This design was run with modified .lib files in place of the original ASAP7 PDK's. Gate delays, capacitances and power were changed (see the excerpt below), so these are not the results of the original ASAP7. The PDK's .lef, .gds and wire RC files are unchanged.

[src/rtl/imem_boot_loader.sv]
// imem_boot_loader: loads a byte-stream program image into instruction memory, then releases the core
//   clk, rst_n       clock, asynchronous active-low reset
//   s_valid_i/s_data_i/s_ready_o   byte stream in (transfer = valid & ready)
//   imem_we_o/imem_addr_o/imem_wdata_o   one-cycle imem word write
//   core_rst_o       active-low core reset (high once image verified)
//   done_o/err_o     sticky load success / failure
//   words_ld_o       words written so far
module imem_boot_loader #(
  parameter int ADDR_W    = 10,
  parameter int MAX_WORDS = 1024
) (
  input  logic              clk,
  input  logic              rst_n,
  input  logic              s_valid_i,
  input  logic [7:0]        s_data_i,
  output logic              s_ready_o,
  output logic              imem_we_o,
  output logic [ADDR_W-1:0] imem_addr_o,
  output logic [31:0]       imem_wdata_o,
  output logic              core_rst_o,
  output logic              done_o,
  output logic              err_o,
  output logic [ADDR_W:0]   words_ld_o
);
  typedef enum logic [2:0] {IDLE, HDR, DATA, CSUM, DONE, ERR} state_t;
  state_t              state_q, state_d;
  logic [1:0]          bcnt_q, bcnt_d;
  logic [31:0]         n_q, n_d, sh_q, sh_d, wdata_q, wdata_d, shifted;
  logic [7:0]          csum_q, csum_d;
  logic                we_q, we_d, done_q, done_d, err_q, err_d, acc;
  logic [ADDR_W-1:0]   addr_q, addr_d;
  logic [ADDR_W:0]     wl_q, wl_d;
  assign s_ready_o    = state_q inside {HDR, DATA, CSUM};
  assign acc          = s_valid_i & s_ready_o;
  // header and payload words share one shift register; byte0 ends up in bits [7:0]
  assign shifted      = {s_data_i, sh_q[31:8]};
  assign imem_we_o    = we_q;
  assign imem_addr_o  = addr_q;
  assign imem_wdata_o = wdata_q;
  assign core_rst_o   = done_q;
  assign done_o       = done_q;
  assign err_o        = err_q;
  assign words_ld_o   = wl_q;
  always_comb begin
    state_d = state_q;
    bcnt_d  = acc ? bcnt_q + 2'd1 : bcnt_q;
    sh_d    = acc ? shifted : sh_q;
    n_d     = n_q;
    csum_d  = csum_q;
    we_d    = 1'b0;
    addr_d  = addr_q;
    wdata_d = wdata_q;
    wl_d    = wl_q;
    case (state_q)
      IDLE: state_d = HDR;
      HDR: if (acc && bcnt_q == 2'd3) begin
        n_d     = shifted;
        state_d = (shifted == 32'd0 || shifted > 32'(MAX_WORDS)) ? ERR : DATA;
      end
      DATA: if (acc) begin
        csum_d = csum_q ^ s_data_i;
        if (bcnt_q == 2'd3) begin
          we_d    = 1'b1;
          addr_d  = wl_q[ADDR_W-1:0];
          wdata_d = shifted;
          wl_d    = wl_q + 1'b1;
          state_d = (32'(wl_q) + 32'd1 == n_q) ? CSUM : DATA;
        end
      end
      CSUM: if (acc) state_d = (s_data_i == csum_q) ? DONE : ERR;
      default: ;
    endcase
    done_d = done_q | (state_d == DONE);
    err_d  = err_q | (state_d == ERR);
  end
  always_ff @(posedge clk or negedge rst_n) begin
    if (!rst_n) begin
      state_q <= IDLE;
      bcnt_q  <= '0;
      n_q     <= '0;
      sh_q    <= '0;
      csum_q  <= '0;
      we_q    <= 1'b0;
      addr_q  <= '0;
      wdata_q <= '0;
      wl_q    <= '0;
      done_q  <= 1'b0;
      err_q   <= 1'b0;
    end else begin
      state_q <= state_d;
      bcnt_q  <= bcnt_d;
      n_q     <= n_d;
      sh_q    <= sh_d;
      csum_q  <= csum_d;
      we_q    <= we_d;
      addr_q  <= addr_d;
      wdata_q <= wdata_d;
      wl_q    <= wl_d;
      done_q  <= done_d;
      err_q   <= err_d;
    end
  end
endmodule

[config.mk]
export PLATFORM = asap7
export DESIGN_NAME = imem_boot_loader
export DESIGN_NICKNAME = d
export VERILOG_FILES = /design/src/rtl/imem_boot_loader.sv
export SDC_FILE = /design/constraint.sdc
export NUM_CORES = 1
export LEC_CHECK = 0
export BUFFER_PORTS_ARGS = -buffer_cell BUFx2_ASAP7_75t_R
export CORE_ASPECT_RATIO = 0.9
export CORE_MARGIN = 1.2
export CORE_UTILIZATION = 40
export CORNER = TC
export DETAILED_ROUTE_END_ITERATION = 10
export PLACE_DENSITY = 0.59
export RECOVER_POWER = 25
export SETUP_SLACK_MARGIN = 40.0
export SLEW_MARGIN = 20
export SYNTH_ARGS = -nofsm -noshare
export SYNTH_HDL_FRONTEND = slang
export SYNTH_SLANG_ARGS = --single-unit
export TC_NLDM_LIB_FILES = /design/modified/asap7sc7p5t_AO_RVT_TT_nldm_211120.lib /design/modified/asap7sc7p5t_INVBUF_RVT_TT_nldm_220122.lib /design/modified/asap7sc7p5t_OA_RVT_TT_nldm_211120.lib /design/modified/asap7sc7p5t_SIMPLE_RVT_TT_nldm_211120.lib /design/modified/asap7sc7p5t_SEQ_RVT_TT_nldm_220123.lib
[constraint.sdc]
# times in ps, capacitances in fF
create_clock -name clk -period 340 [get_ports clk]
set_clock_uncertainty 20 [all_clocks]
set_input_delay 85 -clock clk [delete_from_list [all_inputs] [get_ports clk]]
set_output_delay 85 -clock clk [all_outputs]
set_load 0.5 [all_outputs]
[asap7_excerpts/config.mk]
# Excerpt of asap7/config.mk
# The design's config.mk overrides what is set with ?=.
export DONT_USE_CELLS          = *x1p*_ASAP7* *xp*_ASAP7*
export DONT_USE_CELLS          += SDF* ICG*
export MIN_ROUTING_LAYER       ?= M2
export MIN_CLK_ROUTING_LAYER   ?= M4
export MAX_ROUTING_LAYER       ?= M7
[asap7_excerpts/tech.lef]
# Excerpt of asap7/lef/asap7_tech_1x_201209.lef
LAYER M2
  TYPE ROUTING ;
  DIRECTION HORIZONTAL ;
  WIDTH 0.018 ;
  PITCH 0.045 0.036 ;
END M2
LAYER M3
  TYPE ROUTING ;
  DIRECTION VERTICAL ;
  PITCH 0.036 ;
  WIDTH 0.018 ;
END M3
LAYER M4
  TYPE ROUTING ;
  DIRECTION HORIZONTAL ;
  PITCH 0.048 ;
  WIDTH 0.024 ;
END M4
LAYER M5
  TYPE ROUTING ;
  DIRECTION VERTICAL ;
  PITCH 0.048 ;
  WIDTH 0.024 ;
END M5
LAYER M6
  TYPE ROUTING ;
  DIRECTION HORIZONTAL ;
  PITCH 0.064 ;
  WIDTH 0.032 ;
END M6
LAYER M7
  TYPE ROUTING ;
  DIRECTION VERTICAL ;
  PITCH 0.064 ;
  WIDTH 0.032 ;
  TYPE ROUTING ;
  DIRECTION VERTICAL ;
END M7
# Excerpt of asap7/lef/asap7sc7p5t_28_R_1x_220121a.lef
SITE asap7sc7p5t
  CLASS CORE ;
  SIZE 0.054 BY 0.270 ;
END asap7sc7p5t
[asap7_excerpts/setRC.tcl]
# Excerpt of asap7/setRC.tcl
# Resistance in kohm and capacitance in fF, per um of wire. Final timing uses extracted values instead.
set_layer_rc -layer M2 -resistance 4.62311E-02 -capacitance 1.84542E-01
set_layer_rc -layer M3 -resistance 3.63251E-02 -capacitance 1.53955E-01
set_layer_rc -layer M4 -resistance 2.03083E-02 -capacitance 1.89434E-01
set_layer_rc -layer M5 -resistance 1.93005E-02 -capacitance 1.71593E-01
set_layer_rc -layer M6 -resistance 1.18619E-02 -capacitance 1.76146E-01
set_layer_rc -layer M7 -resistance 1.25311E-02 -capacitance 1.47030E-01
set_wire_rc -signal -resistance 3.23151E-02 -capacitance 1.73323E-01
set_wire_rc -clock -resistance 5.13971E-02 -capacitance 1.44549E-01
[asap7_excerpts/modified/cells.lib]
/* Modified .lib (not the original ASAP7 values) */
/* Excerpt of the modified library that the flow read. It holds, for a selection of cell families,
   the type with the most instances after synthesis of the first run. It also covers part of the
   worst setup path after layout of the first run. Some of that path's arcs have their delay table,
   with only the index points near the path's slews and loads. The other tables are samples, cut to
   their first index points. Units and nominal conditions, the same in each file, are given once.
   Other cells, attributes and tables are omitted. */
/* /design/modified/asap7sc7p5t_AO_RVT_TT_nldm_211120.lib (modified) */
library (asap7sc7p5t_AO_RVT_TT_nldm_211120) {
  delay_model : table_lookup;
  capacitive_load_unit (1,ff);
  leakage_power_unit : "1pW";
  time_unit : "1ps";
  voltage_unit : "1V";
  nom_voltage : 0.7;
  lu_table_template (delay_template_7x7_x1) {
    variable_1 : input_net_transition;
    variable_2 : total_output_net_capacitance;
  }
  cell (AO21x1_ASAP7_75t_R) {
    area : 0.08748;
    leakage_power () {
      value : 81.2931;
    }
    pin (Y) {
      direction : output;
      function : "(A1 * A2) + (B)";
      max_capacitance : 46.08;
      timing () {
        related_pin : "A1";
        timing_sense : positive_unate;
        timing_type : combinational;
        cell_rise (delay_template_7x7_x1) {
          index_1 ("5, 10");
          index_2 ("0.72, 1.44");
          values ( \
            "9.25568, 11.0723", \
            "9.87068, 11.6865" \
          );
        }
      }
    }
    pin (A1) {
      direction : input;
      capacitance : 0.489302;
    }
    pin (A2) {
      direction : input;
      capacitance : 0.501618;
    }
    pin (B) {
      direction : input;
      capacitance : 0.502249;
    }
  }
}
/* /design/modified/asap7sc7p5t_INVBUF_RVT_TT_nldm_220122.lib (modified) */
library (asap7sc7p5t_INVBUF_RVT_TT_nldm_211120) {
  lu_table_template (delay_template_7x7_x1) {
    variable_1 : input_net_transition;
    variable_2 : total_output_net_capacitance;
  }
  cell (BUFx2_ASAP7_75t_R) {
    area : 0.0729;
    leakage_power () {
      value : 145.976;
    }
    pin (Y) {
      direction : output;
      function : "A";
      max_capacitance : 92.16;
      timing () {
        related_pin : "A";
        timing_sense : positive_unate;
        timing_type : combinational;
        cell_rise (delay_template_7x7_x1) {
          index_1 ("20, 40");
          index_2 ("1.44, 2.88, 5.76");
          values ( \
            "19.5428, 22.4532, 27.7509", \
            "24.3136, 27.3152, 32.6682" \
          );
        }
      }
    }
    pin (A) {
      direction : input;
      capacitance : 0.491537;
    }
  }
  cell (INVx1_ASAP7_75t_R) {
    area : 0.04374;
    leakage_power () {
      value : 52.182;
    }
    pin (Y) {
      direction : output;
      function : "!A";
      max_capacitance : 46.08;
      timing () {
        related_pin : "A";
        timing_sense : negative_unate;
        timing_type : combinational;
        cell_rise (delay_template_7x7_x1) {
          index_1 ("10, 20, 40");
          index_2 ("1.44, 2.88, 5.76");
          values ( \
            "11.1513, 16.6204, 27.5885", \
            "14.6579, 20.318, 31.1592", \
            "19.8707, 27.1067, 38.3634" \
          );
        }
      }
    }
    pin (A) {
      direction : input;
      capacitance : 0.619928;
    }
  }
}
/* /design/modified/asap7sc7p5t_OA_RVT_TT_nldm_211120.lib (modified) */
library (asap7sc7p5t_OA_RVT_TT_nldm_211120) {
  lu_table_template (delay_template_7x7_x1) {
    variable_1 : input_net_transition;
    variable_2 : total_output_net_capacitance;
  }
  power_lut_template (power_template_7x7_x1) {
    variable_1 : input_transition_time;
    variable_2 : total_output_net_capacitance;
  }
  cell (OA21x2_ASAP7_75t_R) {
    area : 0.10206;
    leakage_power () {
      value : 99.5803;
    }
    pin (Y) {
      direction : output;
      function : "(A1 * B) + (A2 * B)";
      max_capacitance : 92.16;
      timing () {
        related_pin : "A1";
        timing_sense : positive_unate;
        timing_type : combinational;
        cell_rise (delay_template_7x7_x1) {
          index_1 ("5, 10");
          index_2 ("1.44, 2.88, 5.76");
          values ( \
            "13.4623, 15.8161, 19.9015", \
            "14.433, 16.7852, 20.8655" \
          );
        }
      }
      internal_power () {
        related_pin : "B";
        when : "(!A1 * A2)";
        rise_power (power_template_7x7_x1) {
          index_1 ("5, 10");
          index_2 ("1.44, 2.88");
          values ( \
            "0.209391, 0.21951", \
            "0.204927, 0.214741" \
          );
        }
      }
    }
    pin (A1) {
      direction : input;
      capacitance : 0.471481;
    }
    pin (A2) {
      direction : input;
      capacitance : 0.497157;
    }
    pin (B) {
      direction : input;
      capacitance : 0.486756;
    }
  }
}
/* /design/modified/asap7sc7p5t_SIMPLE_RVT_TT_nldm_211120.lib (modified) */
library (asap7sc7p5t_SIMPLE_RVT_TT_nldm_211120) {
  lu_table_template (delay_template_7x7_x1) {
    variable_1 : input_net_transition;
    variable_2 : total_output_net_capacitance;
  }
  power_lut_template (power_template_7x7_x1) {
    variable_1 : input_transition_time;
    variable_2 : total_output_net_capacitance;
  }
  cell (AND2x2_ASAP7_75t_R) {
    area : 0.08748;
    leakage_power () {
      value : 83.8802;
    }
    pin (Y) {
      direction : output;
      function : "(A * B)";
      max_capacitance : 92.16;
      timing () {
        related_pin : "A";
        timing_sense : positive_unate;
        timing_type : combinational;
        cell_rise (delay_template_7x7_x1) {
          index_1 ("5, 10");
          index_2 ("1.44, 2.88");
          values ( \
            "14.7162, 17.4298", \
            "15.6335, 18.339" \
          );
        }
      }
    }
    pin (A) {
      direction : input;
      capacitance : 0.521992;
    }
    pin (B) {
      direction : input;
      capacitance : 0.568428;
    }
  }
  cell (NAND2x1_ASAP7_75t_R) {
    area : 0.08748;
    leakage_power () {
      value : 95.7973;
    }
    pin (Y) {
      direction : output;
      function : "(!A) + (!B)";
      max_capacitance : 46.08;
      timing () {
        related_pin : "A";
        timing_sense : negative_unate;
        timing_type : combinational;
        cell_rise (delay_template_7x7_x1) {
          index_1 ("5, 10, 20");
          index_2 ("0.72, 1.44");
          values ( \
            "7.05643, 9.07208", \
            "8.2229, 10.3047", \
            "10.7105, 12.7531" \
          );
        }
      }
    }
    pin (A) {
      direction : input;
      capacitance : 0.821852;
    }
    pin (B) {
      direction : input;
      capacitance : 0.821975;
    }
  }
  cell (NOR2x1_ASAP7_75t_R) {
    area : 0.08748;
    leakage_power () {
      value : 87.8072;
    }
    pin (Y) {
      direction : output;
      function : "(!A * !B)";
      max_capacitance : 46.08;
      timing () {
        related_pin : "A";
        timing_sense : negative_unate;
        timing_type : combinational;
        cell_rise (delay_template_7x7_x1) {
          index_1 ("5, 10, 20");
          index_2 ("0.72, 1.44, 2.88");
          values ( \
            "7.97669, 10.388, 15.1384", \
            "9.26898, 11.6994, 16.4744", \
            "11.3208, 14.0251, 18.8258" \
          );
        }
      }
    }
    pin (A) {
      direction : input;
      capacitance : 0.981333;
    }
    pin (B) {
      direction : input;
      capacitance : 0.996836;
    }
  }
  cell (OR3x1_ASAP7_75t_R) {
    area : 0.08748;
    leakage_power () {
      value : 71.1263;
    }
    pin (Y) {
      direction : output;
      function : "(A) + (B) + (C)";
      max_capacitance : 46.08;
      timing () {
        related_pin : "A";
        timing_sense : positive_unate;
        timing_type : combinational;
        cell_rise (delay_template_7x7_x1) {
          index_1 ("5, 10, 20");
          index_2 ("0.72, 1.44, 2.88");
          values ( \
            "10.2446, 12.601, 17.0791", \
            "11.5349, 13.8869, 18.372", \
            "13.7487, 16.1063, 20.5964" \
          );
        }
      }
    }
    pin (A) {
      direction : input;
      capacitance : 0.67432;
    }
    pin (B) {
      direction : input;
      capacitance : 0.630491;
    }
    pin (C) {
      direction : input;
      capacitance : 0.630817;
    }
  }
  cell (TIEHIx1_ASAP7_75t_R) {
    area : 0.04374;
    leakage_power () {
      value : 0.885601;
    }
    pin (H) {
      direction : output;
      function : "1";
    }
  }
  cell (XNOR2x2_ASAP7_75t_R) {
    area : 0.16038;
    leakage_power () {
      value : 295.671;
    }
    pin (Y) {
      direction : output;
      function : "(A * B) + (!A * !B)";
      max_capacitance : 92.16;
      timing () {
        related_pin : "A";
        timing_sense : positive_unate;
        timing_type : combinational;
        when : "B";
        cell_rise (delay_template_7x7_x1) {
          index_1 ("5, 10");
          index_2 ("1.44, 2.88, 5.76");
          values ( \
            "18.5456, 21.6754, 27.0504", \
            "19.5234, 22.6529, 28.0289" \
          );
        }
      }
      internal_power () {
        related_pin : "B";
        when : "!A";
        rise_power (power_template_7x7_x1) {
          index_1 ("5, 10, 20");
          index_2 ("1.44, 2.88, 5.76");
          values ( \
            "0.528866, 0.537331, 0.545649", \
            "0.524591, 0.532705, 0.540718", \
            "0.518294, 0.526408, 0.534878" \
          );
        }
      }
    }
    pin (A) {
      direction : input;
      capacitance : 0.778124;
    }
    pin (B) {
      direction : input;
      capacitance : 0.752278;
    }
  }
}
/* /design/modified/asap7sc7p5t_SEQ_RVT_TT_nldm_220123.lib (modified) */
library (asap7sc7p5t_SEQ_RVT_TT_nldm_220123) {
  lu_table_template (delay_template_7x7) {
    variable_1 : input_net_transition;
    variable_2 : total_output_net_capacitance;
  }
  power_lut_template (passive_power_template_7x1) {
    variable_1 : input_transition_time;
  }
  cell (DFFASRHQNx1_ASAP7_75t_R) {
    area : 0.37908;
    leakage_power () {
      value : 213.531;
    }
    pin (QN) {
      direction : output;
      function : "IQN";
      max_capacitance : 46.08;
      timing () {
        related_pin : "CLK";
        timing_sense : non_unate;
        timing_type : rising_edge;
        cell_fall (delay_template_7x7) {
          index_1 ("10, 20, 40");
          index_2 ("5.76, 11.52");
          values ( \
            "46.9535, 59.2766", \
            "48.8705, 61.1946", \
            "52.1034, 64.4362" \
          );
        }
      }
    }
    pin (CLK) {
      direction : input;
      capacitance : 0.425867;
      internal_power () {
        when : "(!D * !RESETN * !SETN * !QN)";
        rise_power (passive_power_template_7x1) {
          index_1 ("5, 10, 20");
          values ( \
            "0.277695, 0.274672, 0.269597" \
          );
        }
      }
    }
    pin (D) {
      direction : input;
      capacitance : 0.516745;
    }
    pin (RESETN) {
      direction : input;
      capacitance : 0.680607;
    }
    pin (SETN) {
      direction : input;
      capacitance : 0.993094;
    }
    ff (IQN,IQNN) {
      clear : "!SETN";
      clocked_on : "CLK";
      next_state : "!D";
      preset : "!RESETN";
    }
  }
}
# results with the modified .lib
# Cells and area after synthesis of the first run, for the excerpt's cell types
[synth_cell_usage] cell="DFFASRHQNx1" n=125 area_um2=47.385
[synth_cell_usage] cell="INVx1" n=67 area_um2=2.931
[synth_cell_usage] cell="AND2x2" n=50 area_um2=4.374
[synth_cell_usage] cell="OA21x2" n=43 area_um2=4.389
[synth_cell_usage] cell="AO21x1" n=40 area_um2=3.499
[synth_cell_usage] cell="XNOR2x2" n=36 area_um2=5.774
[synth_cell_usage] cell="NAND2x1" n=36 area_um2=3.149
[synth_cell_usage] cell="BUFx2" n=28 area_um2=2.041
[synth_cell_usage] cell="NOR2x1" n=23 area_um2=2.012
[synth_cell_usage] cell="OR3x1" n=9 area_um2=0.787
[synth_cell_usage] cell="TIEHIx1" n=1 area_um2=0.044
[synth_cell_usage] cell="other types (20)" n=108 area_um2=12.364
[synth_cell_usage] cell="total" n=566 area_um2=88.748

# Cell delays on the worst setup path of the routed design of the first run
# Extracted parasitics: loads include the wires, and delays are computed at the effective capacitance, not at the whole load.
[layout_launch] path_kind="flip-flop to output port" launch_clk_at_ps=70.5
[layout_path_arcs] cell="DFFASRHQNx1" pins="CLK->QN" edges="rise->fall" wire_delay_in_ps=0.0 in_slew_ps=13.0 fanout=9 load_fF=7.00 arc_delay_ps=49.7
[layout_path_arcs] cell="INVx1" pins="A->Y" edges="fall->rise" wire_delay_in_ps=0.8 in_slew_ps=38.5 fanout=4 load_fF=3.19 arc_delay_ps=27.7
[layout_path_arcs] cell="BUFx2" pins="A->Y" edges="rise->rise" wire_delay_in_ps=0.4 in_slew_ps=34.9 fanout=1 load_fF=0.73 arc_delay_ps=21.6
[layout_capture] t_arrival_ps=170.8 t_required_ps=235.0 slack_ps=64.2

# results with the modified .lib
==> qor.csv, run 1 <==
metric,value,unit
rsz0062_at_grt,no,
p_per_area,14300,nW/um^2
clock-sinks,125,
pwr-share-seq,41.8,%
area_growth,20.0,%
yosys.area_share.simple,17.6,%
clockBufferDepth,2,
grt_overflow,0,
tritoncts,built,
setup_viol_count_final,0,
cts_resized,0,
start_kind,register,
cp_max_fo,9,
final_cells,873,
crit_arrival,171,ps
dieArea,299,sq um
floorplan.initialDensity,41.3,%
ys_types,31,
viasPerCell,6.55,
drc,0,
synth_seq_area_share,53.4,%
critPathKind,register to output port,
pwr-share-clk,39.5,%
final_util,49.5,%
end_kind,output port,
drive_gt1_share,33.3,%
io_pins,69,
grt_pass1_wl,2.83,mm
synthCells,566,
cp.required,235,ps
placed_cells,842,
p_int,1.11,mW
grt_usage,7.36,%
fmax,3630,MHz
wl_per_cell,2.03,microns
finalSetupTns,0,ps
routed_wl,1.77,mm
cts_buffers,17,
vdd_ir_drop_max,4970,uV
synth-compound-area-share,15.8,%
worstHoldPathType,register to register,
combPwrFrac,18.8,%
async_reset_ff_share,100,%
coreArea,215,sq um
die_h,16.5,microns
route.vias.total,5716,
ctsRootBufferMaster,BUFx4,
slew_headroom,51.1,%
final_antenna_net_count,0,
outcome,"finished, final reports clean",
insertion_delay,70,ps
synth_comb_area_leader,simple AND/OR/NAND/NOR gates,
cts_hold_buf,0,
first_iter_violations,84,
ys.flop_type,DFFASRHQNx1,
die_w,18.1,microns
antenna_cells,0,
path_clk_slew,13,ps
fin_crit,276,ps
portBuffers,68,
yosysWarnings,1,
place.gp.congestion,0.548,
hpwl,1.28,mm
rows,51,
firstDrtPassIters,4,
maxCapViolations,0,
postCtsSetupBuffers,0,
p_sw_share,27.1,%
p_leak,71.0,nW
grt_pass1_vias,5452,
p_switching,0.412,mW
synthAdderAreaFrac,0,%
grt_max_degree,45,
syn_area,88.7,sq um
htreeDepth,4,
slew_violations,0,
min_period_over_period,81.1,%
syn_area_per_cell,0.157,sq um
synth-seq-cells,125,
max_slew.worst_pin.slew,157,ps
finalHoldViolations,0,
synthXorXnorAreaFrac,7.06,%
fin_nets,770,
==> kinds of logic (layout without fill, tap and decap cells) <==
group | count (synthesis) | count (layout)
XOR/XNOR | 39 | 39
other | 1 | 125
AO/OA/AOI/OAI | 133 | 133
flip-flops | 125 | 125
buffers and inverters | 98 | 179
AND/OR/NAND/NOR | 170 | 170
==> flip-flops by register name, indices dropped and copies added (netlist names) <==
name	cells
imem_wdata_o	32
n_q	32
sh_q	24
words_ld_o	11
imem_addr_o	10
csum_q	8
state_q	3
bcnt_q	2
core_rst_o	1
err_o	1
imem_we_o	1
==> critical path, stage by stage (launching register included) <==
cell	delay, ps
DFFASRHQNx1	50
INVx1	28
BUFx2	22
==> cell usage in the layout, fill, tap and decap left out, drive strengths merged <==
cell	netlist	final
XNOR2	37	37
AO211	1	1
OR3	10	10
AND3	16	16
XOR2	2	2
DFFASRHQN	125	125
INV	67	73
AO21	40	40
AO31	1	1
OR5	3	3
OAI21	5	5
OR4	7	7
TIEHI	1	125
NAND2	36	36
NOR2	23	23
AND4	11	11
AND5	7	7
OA211	4	4
AOI211	1	1
NOR3	1	1
AND2	50	50
AOI21	37	37
AO221	1	1
BUF	31	106
OA21	43	43
OR2	5	5
NAND3	1	1
==> layer usage <==
layer | vias up | routed length, microns | track usage, %
M1 | 2104 | - | -
M2 | 3294 | 710 | 17.1
M3 | 262 | 896 | 14.6
M4 | 56 | 123 | 2.62
M5 | 0 | 41 | 1.74
M6 | 0 | 0 | 0
M7 | - | 0 | 0
==> Yosys cell counts (all sizes together), types with 2 or more instances <==
cell	number	area (sq um)
AND2	50	4.37
AND3	16	1.40
AND4	11	1.12
AND5	7	0.816
AO21	40	3.50
AOI21	37	4.32
BUF	31	2.48
DFFASRHQN	125	47.4
INV	67	2.93
NAND2	36	3.15
NOR2	23	2.01
OA21	43	4.39
OA211	4	0.467
OAI21	5	0.583
OR2	5	0.437
OR3	10	0.889
OR4	7	0.729
OR5	3	0.350
XNOR2	37	5.95
XOR2	2	0.321
==> cell type report <==
type                            count  area [sq um]
Sequential cell                   125          47.4
Fill cell                        1117           108
Multi-Input combinational cell    342          35.9
Tap cell                          102          2.97
Timing Repair Buffer               81          6.11
Inverter                           67          2.95
Clock inverter                      6         0.423
Tie cell                          125          5.47
Clock buffer                       25          5.25
==> metrics by stage <==
step                power [mW]  area [sq um]  setup slack (ps)  hold slack, ps
floorplan                0.869          94.2              76.5            9.16
global placement         0.925           101              48.0            10.1
detailed placement       0.928           101              43.7            10.7
CTS                       1.53           107              62.5            10.6
global route              1.56           106              54.1            11.2
finish                    1.52           106              64.2            10.3
==> power groups by stage <==
stage               registers (mW)  clock network (mW)  logic (mW)
floorplan                    0.613                   0       0.256
global placement             0.643                   0       0.282
detailed placement           0.643                   0       0.285
CTS                          0.636               0.604       0.286
global route                 0.642               0.621       0.301
finish                       0.634               0.600       0.285
==> worst paths after layout <==
path / startpoint / end / slack, ps / cells past startpoint
worst max-delay path: words_ld_o[8] / words_ld_o[8] / 64 / 2
worst min-delay path: n_q[13] / n_q[13] / 10 / 1
worst max register to register: words_ld_o[0] / err_o / 76 / 7
worst min register to register: n_q[13] / n_q[13] / 10 / 1
max in group asynchronous: rst_n / imem_wdata_o[21] / 150 / 2
min in group asynchronous: rst_n / imem_addr_o[2] / 25 / 1
No activity file was read; power rests on OpenSTA's default activity.
==> run 2, diff against run 1 <==
clock period = 280 ps   (was 340 ps; I/O delays follow)
# results with the modified .lib
==> run 2 against run 1 <==
Compared with the run above:
- count of clock-buffer cells in the layout shrank 1
- sequential share of layout area down 1.9 points
- sequential cell count unchanged
- register-to-register slack worse by 49 ps
==> qor.csv, run 2 (same netlist as run 1, synthesis figures left out) <==
metric,value,unit,change
io_pins,69,,unchanged
timing.rr.start,words_ld_o[0],,unchanged
tritoncts,built,,unchanged
viasPerCell,6.44,,was 6.55
fmax,3960,MHz,
floorplan.initialDensity,41.3,%,unchanged
hold_end,sh_q[24],,was n_q[13]
grt_max_degree,42,,was 45
crit_arrival,290,ps,was 171 ps
dieArea,299,sq um,unchanged
finalSetupTns,0,ps,unchanged
grt_overflow,0,,unchanged
grt_usage,7.71,%,was 7.36%
area_growth,25.3,%,was 20.0%
die_h,16.5,microns,unchanged
final_antenna_net_count,0,,unchanged
hold_start,s_data_i[0],,was n_q[13]
firstDrtPassIters,4,,unchanged
gr-usage-m4,2.26,%,was 2.62%
htreeDepth,4,,unchanged
clock-sinks,125,,unchanged
worstReg2RegEnd,err_o,,unchanged
worstPathCellList,"BUFx3, OR4x1, OR3x1, XNOR2x2, OA211x2, AND5x2, AO211x2, AO31x2",,"was INVx1, BUFx2"
setup_viol_count_final,0,,unchanged
cp_max_fo,4,,was 9
critical_path.top_delay_family,simple AND/OR/NAND/NOR gates,,was flip-flops
regArea,47.4,sq um,unchanged
ctsRootBufferMaster,BUFx4,,unchanged
multi_input_area,36.5,sq um,was 35.9 sq um
finalHoldViolations,0,,unchanged
maxCapViolations,0,,unchanged
critical_path_buf_inv_count,1,,was 2
fillers,1124,,was 1117
p_per_area,16300,nW/um^2,was 14300 nW/um^2
drc,0,,unchanged
p_leak,81.4,nW,was 71.0 nW
vdd_ir_drop_max,5240,uV,was 4970 uV
placed_cells,853,,was 842
critPathKind,register to register,,was register to output port
cts_buffers,17,,unchanged
critical_path.startpoint,words_ld_o[0],,was words_ld_o[8]
insertion_delay,71,ps,was 70 ps
portBuffers,68,,unchanged
routed_wl,1.84,mm,was 1.77 mm
top_usage_layer,M2,,unchanged
fin_crit,253,ps,
max_slew.worst_pin.slew,186,ps,was 157 ps
clockBufferDepth,2,,unchanged
wl_per_cell,2.00,microns,was 2.03 microns
cp_slowest_stage_delay,38,ps,was 50 ps
slowest_stage,OR4x1,,was DFFASRHQNx1
drive_gt1_share,38.7,%,was 33.3%
slew_headroom,41.8,%,was 51.1%
grt_util_m3,15.8,%,was 14.6%
end_kind,register,,was output port
min_period_over_period,90.2,%,
route.vias.total,5908,,was 5716
coreArea,215,sq um,unchanged
grt_pass1_wl,2.98,mm,was 2.83 mm
antenna_cells,0,,unchanged
die_w,18.1,microns,unchanged
reg2regPathDepth,8,,was 7
slew_violations,0,,unchanged
path_clk_slew,12,ps,was 13 ps
cp.required,318,ps,was 235 ps
grt_pass1_vias,5821,,was 5452
worstHoldPathType,primary input to register,,was register to register
grtUsagem2,17.6,%,was 17.1%
hpwl,1.32,mm,was 1.28 mm
first_iter_violations,108,,was 84
rsz0062_at_grt,yes,,was no
hold_path_depth,2,,was 1
r2r_slack,27,ps,was 76 ps
place.gp.congestion,0.561,,was 0.548
layout_common_cells,"125 x DFFASRHQNx1, 125 x TIEHIx1, 68 x BUFx2",,"was 125 x DFFASRHQNx1, 125 x TIEHIx1, 72 x BUFx2"
outcome,"finished, final reports clean",,unchanged
fin_nets,814,,was 770
rows,51,,unchanged
final_cells,918,,was 873
start_kind,register,,unchanged
## run 2: changes by cell type in the layout (fill, tap and decap cells not counted), sizes merged
cell	change
BUF	+43
INV	+2
## run 2: repair_timing
action / in CTS / in global routing
cloned: 0 / 0
hold endpoints to repair: 0 / 1
setup endpoints to repair: 14 / 22
gates resized for setup: 16 / 7
hold buffers: 0 / 1
pin swaps: 18 / 4
setup buffers: 28 / 4
## run 2: worst register-to-register path, delay by kind of cell (launching register included)
kind                   cells  stage delay [ps]
AND/OR/NAND/NOR            3               95
AO/OA/AOI/OAI              3               43
flip-flops                 1               38
XOR/XNOR                   1               24
buffers and inverters      1               21
## run 2: cell type report
| class | instances | area share [%] |
|---|---|---|
| Inverter | 67 | 2.79 |
| Tap cell | 102 | 2.67 |
| Clock buffer | 24 | 4.21 |
| Sequential cell | 125 | 42.6 |
| Multi-Input combinational cell | 342 | 32.8 |
| Tie cell | 125 | 4.92 |
| Clock inverter | 8 | 0.511 |
| Timing Repair Buffer | 125 | 9.49 |
## run 2: worst max path at each step
| stage | to | slack [ps] | cells past startpoint |
|---|---|---|---|
| final | err_o | 27 | 8 |
| after global routing | words_ld_o[0] | 23 | 3 |
| after CTS | words_ld_o[0] | 29 | 3 |
| after detailed placement | core_rst_o | 7 | 8 |
| after global placement | core_rst_o | 11 | 8 |
| after floorplan | core_rst_o | 32 | 7 |
## run 2: layer usage
layer	share of wire [%]	wire length, microns
M7	0	0
M6	0	0
M5	2.0	37
M4	6.2	114
M3	52	952
M2	40	735
## run 2: power breakdown
part | switching (mW) | total (mW) | internal (mW) | leakage, nW
logic | 0.160 | 0.374 | 0.214 | 57.6
clock network | 0.206 | 0.669 | 0.463 | 7.99
registers | 0.138 | 0.767 | 0.629 | 15.8
## run 2: stage by stage
step | power, mW | util [%] | instance area [sq um] | setup WS, ps | hold slack [ps]
finish | 1.81 | 51.8 | 111 | 27.4 | 5.06
global route | 1.87 | 51.8 | 111 | 22.8 | 0.156
CTS | 1.82 | 51.6 | 111 | 28.6 | 2.51
detailed placement | 1.13 | 47.5 | 102 | 7.39 | 10.6
global placement | 1.13 | 47.5 | 102 | 10.7 | 10.1
floorplan | 1.05 | - | 94.2 | 31.9 | 9.15
==> run 3, diff against run 2 <==
clock period = 320 ps   (was 280 ps; I/O delays follow)
# results with the modified .lib
==> run 3 against run 2 <==
Compared with the run above:
- worst setup slack improved by 25 ps
- routed wire length decreased by 5.1%
- non-clock buffer count decreased by 44
- highest routed layer unchanged
- global-route usage decreased by 0.38 points
- hold slack improved by 5.3 ps
- critical path depth decreased by 6
- first-iteration DRC count decreased by 10%
- final area decreased by 4.3%
- clock power decreased by 7.5%
- count of clock-buffer cells in the layout increased by 1
- total power decreased by 12%
- critical path type is now register to output port
- critical endpoint is now words_ld_o[0]
- largest cell class unchanged
- cell count decreased by 4.8%
==> qor.csv, run 3 (same netlist as run 1, synthesis figures left out) <==
metric,value,unit,change
timing.rr.start,words_ld_o[0],,unchanged
rows,51,,unchanged
cts_buffers,17,,unchanged
critical_path.top_delay_family,flip-flops,,was simple AND/OR/NAND/NOR gates
slowest_stage,DFFASRHQNx1,,was OR4x1
outcome,"finished, final reports clean",,unchanged
worstHoldPathType,register to register,,was primary input to register
path_clk_slew,12,ps,about the same
finalHoldViolations,0,,unchanged
design_area,106,sq um,was 111 sq um
final_cells,874,,was 918
grt_pass1_vias,5455,,was 5821
antenna_cells,0,,unchanged
drc,0,,unchanged
cp_max_fo,10,,was 4
cp.depth,2,,was 8
min_period_over_period,83.6,%,
maxCapViolations,0,,unchanged
drive_gt1_share,33.5,%,was 38.7%
die_w,18.1,microns,unchanged
critPathKind,register to output port,,was register to register
grt_usage,7.33,%,was 7.71%
layout_common_cells,"125 x DFFASRHQNx1, 125 x TIEHIx1, 73 x BUFx2",,"was 125 x DFFASRHQNx1, 125 x TIEHIx1, 68 x BUFx2"
clockBufferDepth,2,,unchanged
end_kind,output port,,was register
htreeDepth,4,,unchanged
finalSetupTns,0,ps,unchanged
viasPerCell,6.56,,was 6.44
hpwl,1.26,mm,was 1.32 mm
floorplan.initialDensity,41.3,%,unchanged
fin_crit,268,ps,
io_pins,69,,unchanged
area_growth,19.9,%,was 25.3%
cp.required,220,ps,was 318 ps
die_h,16.5,microns,unchanged
worstReg2RegEnd,err_o,,unchanged
max_slew.worst_pin.slew,142,ps,was 186 ps
vdd_ir_drop_max,4730,uV,was 5240 uV
post-place-ws,29.3,ps,was 7.39 ps
crit_arrival,168,ps,was 290 ps
final_antenna_net_count,0,,unchanged
setup_viol_count_final,0,,unchanged
fmax,3740,MHz,
reg2regPathDepth,7,,was 8
slew_headroom,55.5,%,was 41.8%
critical_path.startpoint,words_ld_o[0],,unchanged
critical_path_buf_inv_count,2,,was 1
insertion_delay,71,ps,about the same
grt_pass1_wl,2.82,mm,was 2.98 mm
postCtsSetupBuffers,0,,was 28
tritoncts,built,,unchanged
post_dp_cell_area,101,sq um,was 102 sq um
start_kind,register,,unchanged
route.vias.total,5732,,was 5908
cp_slowest_stage_delay,52,ps,was 38 ps
setup_ws,52.4,ps,was 27.4 ps
worstPathCellList,"INVx1, BUFx2",,"was BUFx3, OR4x1, OR3x1, XNOR2x2, OA211x2, AND5x2, AO211x2, AO31x2"
routed_wl,1.75,mm,was 1.84 mm
firstDrtPassIters,2,,was 4
cts_hold_buf,0,,unchanged
coreArea,215,sq um,unchanged
r2r_slack,56,ps,was 27 ps
first_iter_violations,97,,was 108
placed_cells,842,,was 853
grt_max_degree,39,,was 42
place.gp.congestion,0.544,,was 0.561
dieArea,299,sq um,unchanged
slew_violations,0,,unchanged
clock-sinks,125,,unchanged
portBuffers,68,,unchanged
final_util,49.5,%,was 51.8%
p_per_area,15000,nW/um^2,was 16300 nW/um^2
grt_overflow,0,,unchanged
fin_nets,770,,was 814
crit_end,words_ld_o[0],,was err_o
rsz0062_at_grt,no,,was yes
ctsRootBufferMaster,BUFx4,,unchanged
wl_per_cell,2.00,microns,about the same
p_leak,71.2,nW,was 81.4 nW
run 3: how the worst min path moves through the flow:
| stage | from | endpoint | slack [ps] | cells past startpoint |
|---|---|---|---|---|
| 6_report | n_q[14] | n_q[14] | 10 | 1 |
| 3_5_place_dp | n_q[13] | n_q[13] | 10 | 1 |
| 4_1_cts | rst_n | imem_addr_o[0] | 9 | 1 |
| 5_1_grt | s_data_i[4] | n_q[28] | 8 | 2 |
| 2_1_floorplan | core_rst_o | core_rst_o | 9 | 1 |
| 3_3_place_gp | n_q[20] | n_q[20] | 10 | 1 |
run 3: routing by layer:
| metal | wire [microns] | up-vias | share of wire (%) | track usage (%) |
|---|---|---|---|---|
| M1 | - | 2106 | - | - |
| M2 | 710 | 3299 | 41 | 16.9 |
| M3 | 870 | 268 | 50 | 14.6 |
| M4 | 122 | 59 | 7.0 | 2.47 |
| M5 | 43 | 0 | 2.5 | 1.94 |
| M6 | 0 | 0 | 0 | 0 |
| M7 | 0 | - | 0 | 0 |
run 3: through the flow:
stage	power (mW)	hold WS (ps)
4_1_cts	1.60	9.47
3_5_place_dp	0.987	10.5
5_1_grt	1.64	7.56
3_3_place_gp	0.984	10.1
6_report	1.60	10.4
2_1_floorplan	0.923	9.16
run 3: area by class of cell:
cell class	count	area, sq um
fill	1149	108
sequential	125	47.4
multi-input combinational	342	35.9
timing repair buffer	81	6.24
tie	125	5.47
clock buffer	25	5.04
tap	102	2.97
inverter	67	2.96
clock inverter	7	0.467
run 3: power by group:
part	leakage, nW	internal [mW]	switching [mW]
sequential	15.8	0.551	0.124
clock	8.52	0.436	0.183
combinational	46.8	0.171	0.131
total	71.2	1.16	0.438
run 3: worst reg2reg max path: stages, from the launching register on:
cell,delay (ps)
DFFASRHQNx1,52
OR3x2,44
OR2x2,24
XNOR2x2,25
AND5x1,31
AND5x1,31
AO211x2,15
AO31x2,11
run 3: timing repair:
| action | in CTS | in global routing |
|---|---|---|
| hold endpoints to repair | 0 | 0 |
| setup endpoints to repair | 0 | 1 |
| resized for setup | 0 | 1 |
